### config.mk
export PLATFORM = asap7
export DESIGN_NAME = pwl_act_pipe
export DESIGN_NICKNAME = d
export VERILOG_FILES = /design/src/rtl/pwl_pkg.sv /design/src/rtl/pwl_act_pipe_seg_sel.sv /design/src/rtl/pwl_act_pipe.sv
export SDC_FILE = /design/constraint.sdc
export NUM_CORES = 2
export LEC_CHECK = 0
export BUFFER_PORTS_ARGS = -buffer_cell BUFx2_ASAP7_75t_R
export CORE_MARGIN = 1
export CORE_UTILIZATION = 58
export CORNER = TC
export DETAILED_ROUTE_END_ITERATION = 6
export PLACE_DENSITY = 0.8
export SYNTH_ARGS = -nofsm -noshare
export SYNTH_HDL_FRONTEND = slang
export SYNTH_SLANG_ARGS = --single-unit
### constraint.sdc
# times in ps, capacitances in fF
create_clock -name clk -period 3470 [get_ports clk]
set_input_delay 694 -clock clk [delete_from_list [all_inputs] [get_ports clk]]
set_output_delay 694 -clock clk [all_outputs]
set_load 3 [all_outputs]
### src/rtl/pwl_pkg.sv
// Shared types for the piecewise-linear activation unit: table entry, reset entry, saturation.
// Latency: n/a (types and a pure function only).
// Backpressure: n/a.
package pwl_pkg;

    localparam int PWL_DATA_W  = 16;
    localparam int PWL_SHIFT_W = 4;

    // One segment of the table: y = sat(((x - bp) >>> shift) + bias), or 0 when zero is set.
    typedef struct packed {
        logic signed [PWL_DATA_W-1:0]  bp;
        logic        [PWL_SHIFT_W-1:0] shift;
        logic signed [PWL_DATA_W-1:0]  bias;
        logic                          zero;
    } pwl_entry_t;

    // Reset entry matches every x and forces 0, so an unloaded unit outputs 0.
    localparam pwl_entry_t PWL_ENTRY_RST = '{
        bp:    {1'b1, {(PWL_DATA_W-1){1'b0}}},
        shift: '0,
        bias:  '0,
        zero:  1'b1
    };

    // Clamp a DATA_W+2 bit signed sum into the DATA_W signed range.
    function automatic logic signed [PWL_DATA_W-1:0] pwl_sat(input logic signed [PWL_DATA_W+1:0] r);
        logic signed [PWL_DATA_W+1:0] max_v;
        logic signed [PWL_DATA_W+1:0] min_v;
        max_v = {3'b000, {(PWL_DATA_W-1){1'b1}}};
        min_v = {3'b111, {(PWL_DATA_W-1){1'b0}}};
        if (r > max_v) begin
            return {1'b0, {(PWL_DATA_W-1){1'b1}}};
        end else if (r < min_v) begin
            return {1'b1, {(PWL_DATA_W-1){1'b0}}};
        end
        return r[PWL_DATA_W-1:0];
    endfunction

endpackage

### src/rtl/pwl_act_pipe_seg_sel.sv
// Segment select: SEG_N-way signed compare of x against every breakpoint, highest matching index wins.
// Latency: combinational.
// Backpressure: none; pure function of its inputs.
module pwl_seg_sel
    import pwl_pkg::*;
#(
    parameter int DATA_W = PWL_DATA_W,
    parameter int SEG_N  = 16,
    parameter int IDX_W  = $clog2(SEG_N)
) (
    input  logic signed [DATA_W-1:0]            x_i,
    input  logic        [SEG_N-1:0][DATA_W-1:0] bp_i,
    output logic        [IDX_W-1:0]             seg_o
);

    // Ascending scan so a later (higher) match overrides; no match falls back to segment 0.
    always_comb begin
        seg_o = '0;
        for (int i = 0; i < SEG_N; i++) begin
            if (x_i >= $signed(bp_i[i])) begin
                seg_o = IDX_W'(i);
            end
        end
    end

endmodule

### src/rtl/pwl_act_pipe.sv
// Programmable piecewise-linear activation: select segment, subtract/shift, add bias and saturate.
// Latency: 3 cycles accept-to-out_valid, 1 sample/cycle.
// Backpressure: whole pipe stalls when out_valid && !out_ready; in_ready follows out_ready combinationally.
// DATA_W and SHIFT_W must equal the package widths since the table entry type comes from pwl_pkg.
module pwl_act_pipe
    import pwl_pkg::*;
#(
    parameter int DATA_W  = PWL_DATA_W,
    parameter int SEG_N   = 16,
    parameter int SHIFT_W = PWL_SHIFT_W
) (
    input  logic                       clk,
    input  logic                       rst,
    input  logic                       in_valid,
    output logic                       in_ready,
    input  logic [DATA_W-1:0]          in_x,
    output logic                       out_valid,
    input  logic                       out_ready,
    output logic [DATA_W-1:0]          out_y,
    input  logic                       cfg_we,
    input  logic [$clog2(SEG_N)-1:0]   cfg_addr,
    input  logic [DATA_W-1:0]          cfg_bp,
    input  logic [SHIFT_W-1:0]         cfg_shift,
    input  logic [DATA_W-1:0]          cfg_bias,
    input  logic                       cfg_zero
);

    localparam int IDX_W = $clog2(SEG_N);

    pwl_entry_t                    tbl_q [SEG_N];
    logic [SEG_N-1:0][DATA_W-1:0]  bp_vec;
    logic [IDX_W-1:0]              sel;
    logic                          en;

    logic                          v1_q, v2_q, v3_q;
    logic signed [DATA_W-1:0]      x1_q;
    pwl_entry_t                    e1_q;
    logic signed [DATA_W:0]        d2;
    logic signed [DATA_W:0]        s2_d, s2_q;
    logic signed [DATA_W-1:0]      bias2_q;
    logic                          zero2_q;
    logic signed [DATA_W+1:0]      r3;
    logic signed [DATA_W-1:0]      y3_d, y3_q;

    assign en        = !v3_q || out_ready;
    assign in_ready  = en;
    assign out_valid = v3_q;
    assign out_y     = y3_q;

    // Flatten breakpoints for the comparator bank.
    always_comb begin
        bp_vec = '0;
        for (int i = 0; i < SEG_N; i++) begin
            bp_vec[i] = tbl_q[i].bp;
        end
    end

    pwl_seg_sel #(
        .DATA_W (DATA_W),
        .SEG_N  (SEG_N),
        .IDX_W  (IDX_W)
    ) u_seg_sel (
        .x_i   ($signed(in_x)),
        .bp_i  (bp_vec),
        .seg_o (sel)
    );

    // Table write; S1 samples the old contents on the same edge, so in-flight samples are unaffected.
    always_ff @(posedge clk or posedge rst) begin
        if (rst) begin
            for (int i = 0; i < SEG_N; i++) begin
                tbl_q[i] <= PWL_ENTRY_RST;
            end
        end else if (cfg_we) begin
            tbl_q[cfg_addr] <= '{bp: cfg_bp, shift: cfg_shift, bias: cfg_bias, zero: cfg_zero};
        end
    end

    // S2 and S3 datapath: widened subtract, arithmetic shift, widened add, clamp.
    always_comb begin
        d2   = {x1_q[DATA_W-1], x1_q} - {e1_q.bp[DATA_W-1], e1_q.bp};
        s2_d = d2 >>> e1_q.shift;
        r3   = {s2_q[DATA_W], s2_q} + {{2{bias2_q[DATA_W-1]}}, bias2_q};
        y3_d = zero2_q ? '0 : pwl_sat(r3);
    end

    // Stage valid bits shift together on the global advance; reset drops everything in flight.
    always_ff @(posedge clk or posedge rst) begin
        if (rst) begin
            v1_q <= 1'b0;
            v2_q <= 1'b0;
            v3_q <= 1'b0;
        end else if (en) begin
            v1_q <= in_valid;
            v2_q <= v1_q;
            v3_q <= v2_q;
        end
    end

    // Stage data registers; holding on !en keeps out_y stable under backpressure.
    always_ff @(posedge clk or posedge rst) begin
        if (rst) begin
            x1_q    <= '0;
            e1_q    <= PWL_ENTRY_RST;
            s2_q    <= '0;
            bias2_q <= '0;
            zero2_q <= 1'b1;
            y3_q    <= '0;
        end else if (en) begin
            x1_q    <= $signed(in_x);
            e1_q    <= tbl_q[sel];
            s2_q    <= s2_d;
            bias2_q <= e1_q.bias;
            zero2_q <= e1_q.zero;
            y3_q    <= y3_d;
        end
    end

endmodule
### Word-level counts from Yosys, hierarchy flattened

Cells that the tools add are included.

* input port bits: 62
* memory bits (read-only): 0
* register bits: 698
* memories: 0
* bits in latches: 0
* logic and storage cells: 131
* bits in writable memories: 0
* output and inout port bits: 18

* reductions and logical operators: 3
* order comparisons: 20
* multipliers: 0
* equality and inequality tests: 0
* add/subtract/negate cells: 2
* mux-type cells: 27
* bitwise operators: 2
* shift operators: 1
* divide/modulo/power cells: 0

Operators by type and width (number)
* bitwise mux 592 bit: 1
* greater-or-equal comparator 16 bit: 15
* binary-select mux 37 bit (select 4 bit): 1
* demux 37 bit (select 4 bit): 1
* two-way mux 37 bit: 3
* two-way mux 16 bit: 4
* two-way mux 4 bit: 8
* adder 17 x 16 -> 18 bit: 1
* greater-than comparator 18 x 16 -> 1 bit, second input constant: 1
* < comparator 18 x 16 -> 1 bit, second input constant: 1
* >>> shifter 17 x 4 -> 17 bit: 1
* subtractor 16 x 16 -> 17 bit: 1
* two-way mux 3 bit: 4
* greater-or-equal comparator 5 bit, second input constant: 2
* NOT 4 -> 5 bit: 2
* < comparator 5 x 1 -> 1 bit, second input constant: 1
* two-way mux 2 bit: 2
* two-way mux 1 bit: 3
* logical AND 1 bit: 1
* zero test 1 bit: 1
* logical OR 1 bit: 1

### Depth between registers and ports, before layout

* depth in word-level cells: 20
* gate-level depth with buffers: 24
* gate-level depth less buffers: 23

### Modules after synthesis

A second synthesis with hierarchy kept.

* cells, all modules: 4778
* area total of the unflattened synthesis: 635.907 um^2

Modules (own cells, without submodules)
* pwl_act_pipe: instances 1, cells each 4104, seq. area each 264.598 um^2, area each 563.604 um^2
* pwl_seg_sel: instances 1, cells each 674, seq. area each 0.000 um^2, area each 72.302 um^2

### Worst setup path after synthesis

OpenSTA, ideal clock, no wires.

* path kind: input to output
* start: in out_ready
* end: out in_ready
* cell stages on the path: 4
* path buffers: 2
* setup slack: 1951.3 ps
* data arrival time: 824.7 ps
* path through: NOR2x1 > INVx1 > BUFx2 > BUFx2

* longest elaborated chain between the ends: 1

Ends and longest elaborated chain
* from (decl): line pwl_act_pipe.sv:18 `input logic out_ready,`
* logical OR 1 bit: line pwl_act_pipe.sv:45 `assign en = !v3_q || out_ready;`
* to (decl): line pwl_act_pipe.sv:15 `output logic in_ready,`

Every way passes these cells.

### Final worst setup path

* start: in in_x[15]
* end: reg e1_q[26] (netlist bit)

* longest elaborated chain between the ends: 20
* elaborated cells between the ends (all ways): 34
* those cells by class: 15 x order compare; 18 x mux; 1 x bitwise

Ends and longest elaborated chain
* from (decl): line pwl_act_pipe.sv:16 `input logic [DATA_W-1:0] in_x,`
* greater-or-equal comparator 16 bit: line pwl_act_pipe_seg_sel.sv:20 `if (x_i >= $signed(bp_i[i])) begin`
* two-way mux 1 bit: line pwl_act_pipe_seg_sel.sv:20
* two-way mux 2 bit (2 in series): line pwl_act_pipe_seg_sel.sv:20
* two-way mux 3 bit (4 in series): line pwl_act_pipe_seg_sel.sv:20
* two-way mux 4 bit (7 in series): line pwl_act_pipe_seg_sel.sv:20
* two-way mux 4 bit *: line pwl_act_pipe_seg_sel.sv:20
* NOT 4 -> 5 bit (implied by the code) *: line pwl_act_pipe.sv:111 `e1_q <= tbl_q[sel];`
* binary-select mux 37 bit (select 4 bit) *: line pwl_act_pipe.sv:111
* two-way mux 37 bit (implied by the code) * (2 in series): line pwl_act_pipe.sv:111
* to (signal assigned): line pwl_act_pipe.sv:111
* to (decl): line pwl_act_pipe.sv:37 `pwl_entry_t e1_q;`

Mark *: on every way between the ends. The rest lies on a longest branch, timed or not. The select of a mux whose other input is x is not followed.
A chain may end at the register's enable or synchronous reset.

==> impl_metrics.env <==
export IMPL_ios=80
export IMPL_yosys_area_top_type="DFFASRHQNx1_ASAP7_75t_R"
export IMPL_io_buffers=79
export IMPL_cts_tree="built"
export IMPL_worstSetupStartpoint="in_x[15]"
export IMPL_hold_path_depth=1
export IMPL_postCtsHoldBufs=0
export IMPL_cts_made_buffers=39
export IMPL_min_period_over_period_pct=43.3
export IMPL_synth_seq_cells=698
export IMPL_total_power_uw=1160
export IMPL_timing_worst_setup_path_type="in -> reg"
export IMPL_grt_pass1_wl_mm=23.2
export IMPL_floorplan_rows=123
export IMPL_die_area_sq_um=1250
export IMPL_grt_setup_unrepaired="no"
export IMPL_route_detailed_vias_per_inst=8.89
export IMPL_path_depth=17
export IMPL_setup_violations=0
export IMPL_drtAntennaViolNets=0
export IMPL_die_w_um=35.4
export IMPL_placed_cells=5132
export IMPL_worst_r2r_path_depth=16
export IMPL_path_cells="BUFx2, INVx1, OA211x2, AO22x1, MAJx2, AO21x1, AO221x1, AO21x2, OA21x2, BUFx6f, BUFx24, BUFx24, BUFx3, NAND2x1, AO31x2, OA22x2, AO221x1"
export IMPL_clock_sinks=698
export IMPL_post_route_drc_count=0
export IMPL_wl_m4_mm=2.75
export IMPL_finish_cell_count_without_fillers=5205
export IMPL_synth_top_cells_by_count="NAND2x1_ASAP7_75t_R, OA21x2_ASAP7_75t_R, DFFASRHQNx1_ASAP7_75t_R"
export IMPL_crit_buf_inv=6
export IMPL_power_density_nw_per_um2=1690
export IMPL_final_hold_viol_count=0
export IMPL_synth_cell_type_count=47
export IMPL_clkSlewWorstSetupHoldPaths_ps=18
export IMPL_syn_instance_count=4394
export IMPL_outcome="finished, violations left"
export IMPL_post_synth_top_area_fraction_pct=40.9
export IMPL_synth_sequential_area_ratio_pct=40.9
export IMPL_worst_endpoint_required_ps=3548
export IMPL_critical_path_endpoint_type="flop"
export IMPL_holdCritPathClass="reg -> reg"
export IMPL_start_kind="input port"
export IMPL_post_route_cells_drive_above_1_share_pct=35.2
export IMPL_post_cts_repair_resize_count=0
export IMPL_synthMostInstantiatedCell="NAND2x1_ASAP7_75t_R"
export IMPL_failing_checks="max-slew violations"
export IMPL_timing_max_slew_rel_slack_pct=-6.83
export IMPL_drt_pre_antenna_iters=5
export IMPL_initial_core_util_pct=58.4
export IMPL_cpMaxStageDelayCell="INVx1_ASAP7_75t_R"
export IMPL_netlist_area_sq_um=648
export IMPL_synth_yosys_warnings=1
export IMPL_synth_top_cells_by_area="DFFASRHQNx1_ASAP7_75t_R, OA21x2_ASAP7_75t_R, NAND2x1_ASAP7_75t_R, BUFx2_ASAP7_75t_R, OA211x2_ASAP7_75t_R"
export IMPL_n_antenna_cell=0
export IMPL_worst_skew_pair_late_latency_ps=107
export IMPL_floorplan_die_height_um=35.4
export IMPL_crit_reg2reg_launch="bp_vec[54]$_DFFE_PP0P_"
export IMPL_max_cap_violations=0
export IMPL_slowest_delay_ps=94
export IMPL_number_of_setup_buffers_added_after_cts=0
export IMPL_cell_at_the_root_of_the_clock_tree="BUFx8_ASAP7_75t_R"
export IMPL_core_region_area_sq_um=1110
export IMPL_finalWeightedCongestion=0.635
export IMPL_routed_wire_length_per_instance_um=2.98
export IMPL_maxSlewViolCount=28
export IMPL_dominantRegCellSynth="DFFASRHQNx1_ASAP7_75t_R"
export IMPL_pin_count_of_the_biggest_net_entering_global_routing=129
export IMPL_largest_buffer_count_on_any_clock_path=3
export IMPL_total_negative_slack_for_setup_checks_ps=0
export IMPL_m3_wirelength_mm=7.35
export IMPL_worstMarginPinSlew_ps=342
export IMPL_n_fill_cell=5515
export IMPL_dp_hpwl_mm=9.57
export IMPL_dr_first_iter_drc_count=1433
export IMPL_dr_total_vias=46251
export IMPL_m2Wirelength_mm=5.16
export IMPL_final_min_clock_period_ps=1504
export IMPL_cts_max_level=2
export IMPL_post_synth_cell_area_avg_sq_um=0.147
export IMPL_grt_use_total_pct=14.5
export IMPL_crit_fanout=67
export IMPL_area_growth_pct=5.67
export IMPL_vdd_drop_max_mv=0.785
export IMPL_drt_wl_total_mm=15.5
export IMPL_grt_overflow_total=0
export IMPL_fin_nets=4940
export IMPL_worst_ep_arrival_time_ps=1582
export IMPL_first_global_vias=39596
export IMPL_leakage_uw=0.456
export IMPL_max_clock_freq_mhz=665
export IMPL_critPathTopFamily="buffers and inverters"
export IMPL_clock_skew_final_ps=13.9
export IMPL_timing_hold_worst_start="v2_q$_DFFE_PP0P_"
export IMPL_postSynth_asyncResetShare_pct=100
## through the flow
stage | hold WS [ps] | utilization [%] | cell area [sq um] | worst slack (ps)
floorplan | 53.2 | - | 678 | 74.0
global placement | 55.5 | 60.2 | 667 | 1922
detailed placement | 56.8 | 60.2 | 667 | 1914
CTS | 56.6 | 61.7 | 683 | 1992
global route | 58.1 | 61.7 | 684 | 1964
finish | 56.7 | 61.7 | 684 | 1966
## power breakdown
part,internal [uW],switching (uW)
sequential,307,65.1
combinational,300,302
clock,92.0,88.2
total,700,456
## logic make-up (layout without fill, tap and decap cells)
logic type,Yosys count,after routing,share of synthesized area (%)
other,1,698,0.00675
buffers and inverters,595,401,6.18
adder cells (fa/ha/maj),73,73,1.60
flip-flops,698,698,40.9
AND/OR/NAND/NOR,1321,1321,18.0
AO/OA/AOI/OAI,1584,1584,30.3
XOR/XNOR,122,122,3.03
## worst reg2reg max path, delay by kind of cell (launching register included)
kind                   cells  stage delay, ps
AO/OA/AOI/OAI              9             334
XOR/XNOR                   1              37
buffers and inverters      4             272
AND/OR/NAND/NOR            2             130
flip-flops                 1              78
## final timing paths
check                      slack, ps                 endpoint
min in group asynchronous        612  bp_vec[236]$_DFFE_PP0P_
min                               57    out_valid$_DFFE_PP0P_
max in group asynchronous       2499   bp_vec[15]$_DFFE_PP1P_
max                             1966     e1_q[26]$_DFFE_PP0P_
min reg2reg                       57    out_valid$_DFFE_PP0P_
max reg2reg                     2599     e1_q[26]$_DFFE_PP0P_
## metal layers
layer / GRT usage [%] / vias up / part of all wire (%)
M5: 1.84 / 6 / 1.7
M3: 28.3 / 4302 / 47
M1: - / 15628 / -
M6: 0 / 2 / 0.032
M2: 37.2 / 26108 / 33
M4: 3.97 / 205 / 18
M7: 0.0308 / - / 0.013
## state kept, by name, indices dropped and copies added (netlist names)
register,count
x1_q,16
tbl_q,336
bp_vec,256
s2_q,17
v2_q,1
out_y,16
e1_q,37
v1_q,1
zero2_q,1
out_valid,1
bias2_q,16
## cells in the final DEF (no fill, tap or decap), types with 10 or more instances in the layout
cell                     count
OA31x2_ASAP7_75t_R          77
OA211x2_ASAP7_75t_R        157
NOR2x1_ASAP7_75t_R          33
AOI21x1_ASAP7_75t_R         15
AOI221x1_ASAP7_75t_R        40
NAND2x1_ASAP7_75t_R        825
AO21x1_ASAP7_75t_R         146
AND3x1_ASAP7_75t_R         167
BUFx3_ASAP7_75t_R           53
AND2x2_ASAP7_75t_R          77
BUFx2_ASAP7_75t_R           84
OR2x2_ASAP7_75t_R           57
BUFx16f_ASAP7_75t_R         35
AND4x1_ASAP7_75t_R          25
AO22x1_ASAP7_75t_R          59
XOR2x2_ASAP7_75t_R          88
TIEHIx1_ASAP7_75t_R        698
AND5x1_ASAP7_75t_R          10
OA21x2_ASAP7_75t_R         800
AO221x1_ASAP7_75t_R         74
XNOR2x2_ASAP7_75t_R         31
FAx1_ASAP7_75t_R            11
OAI21x1_ASAP7_75t_R         26
OA22x2_ASAP7_75t_R          60
BUFx10_ASAP7_75t_R          10
AO31x2_ASAP7_75t_R          73
INVx1_ASAP7_75t_R          186
DFFASRHQNx1_ASAP7_75t_R    698
OR3x1_ASAP7_75t_R          110
MAJx2_ASAP7_75t_R           62
OA222x2_ASAP7_75t_R         10
## cell type report
| cell class | count | area, sq um | area share (%) |
|---|---|---|---|
| Clock buffer | 57 | 14.9 | 2.17 |
| Clock inverter | 14 | 1.69 | 0.247 |
| Inverter | 188 | 8.28 | 1.21 |
| Multi-Input combinational cell | 3100 | 343 | 50.1 |
| Sequential cell | 698 | 265 | 38.7 |
| Tap cell | 308 | 8.98 | 1.31 |
| Tie cell | 698 | 30.5 | 4.46 |
| Timing Repair Buffer | 142 | 12.4 | 1.82 |
(Power assumes the default switching activity.)
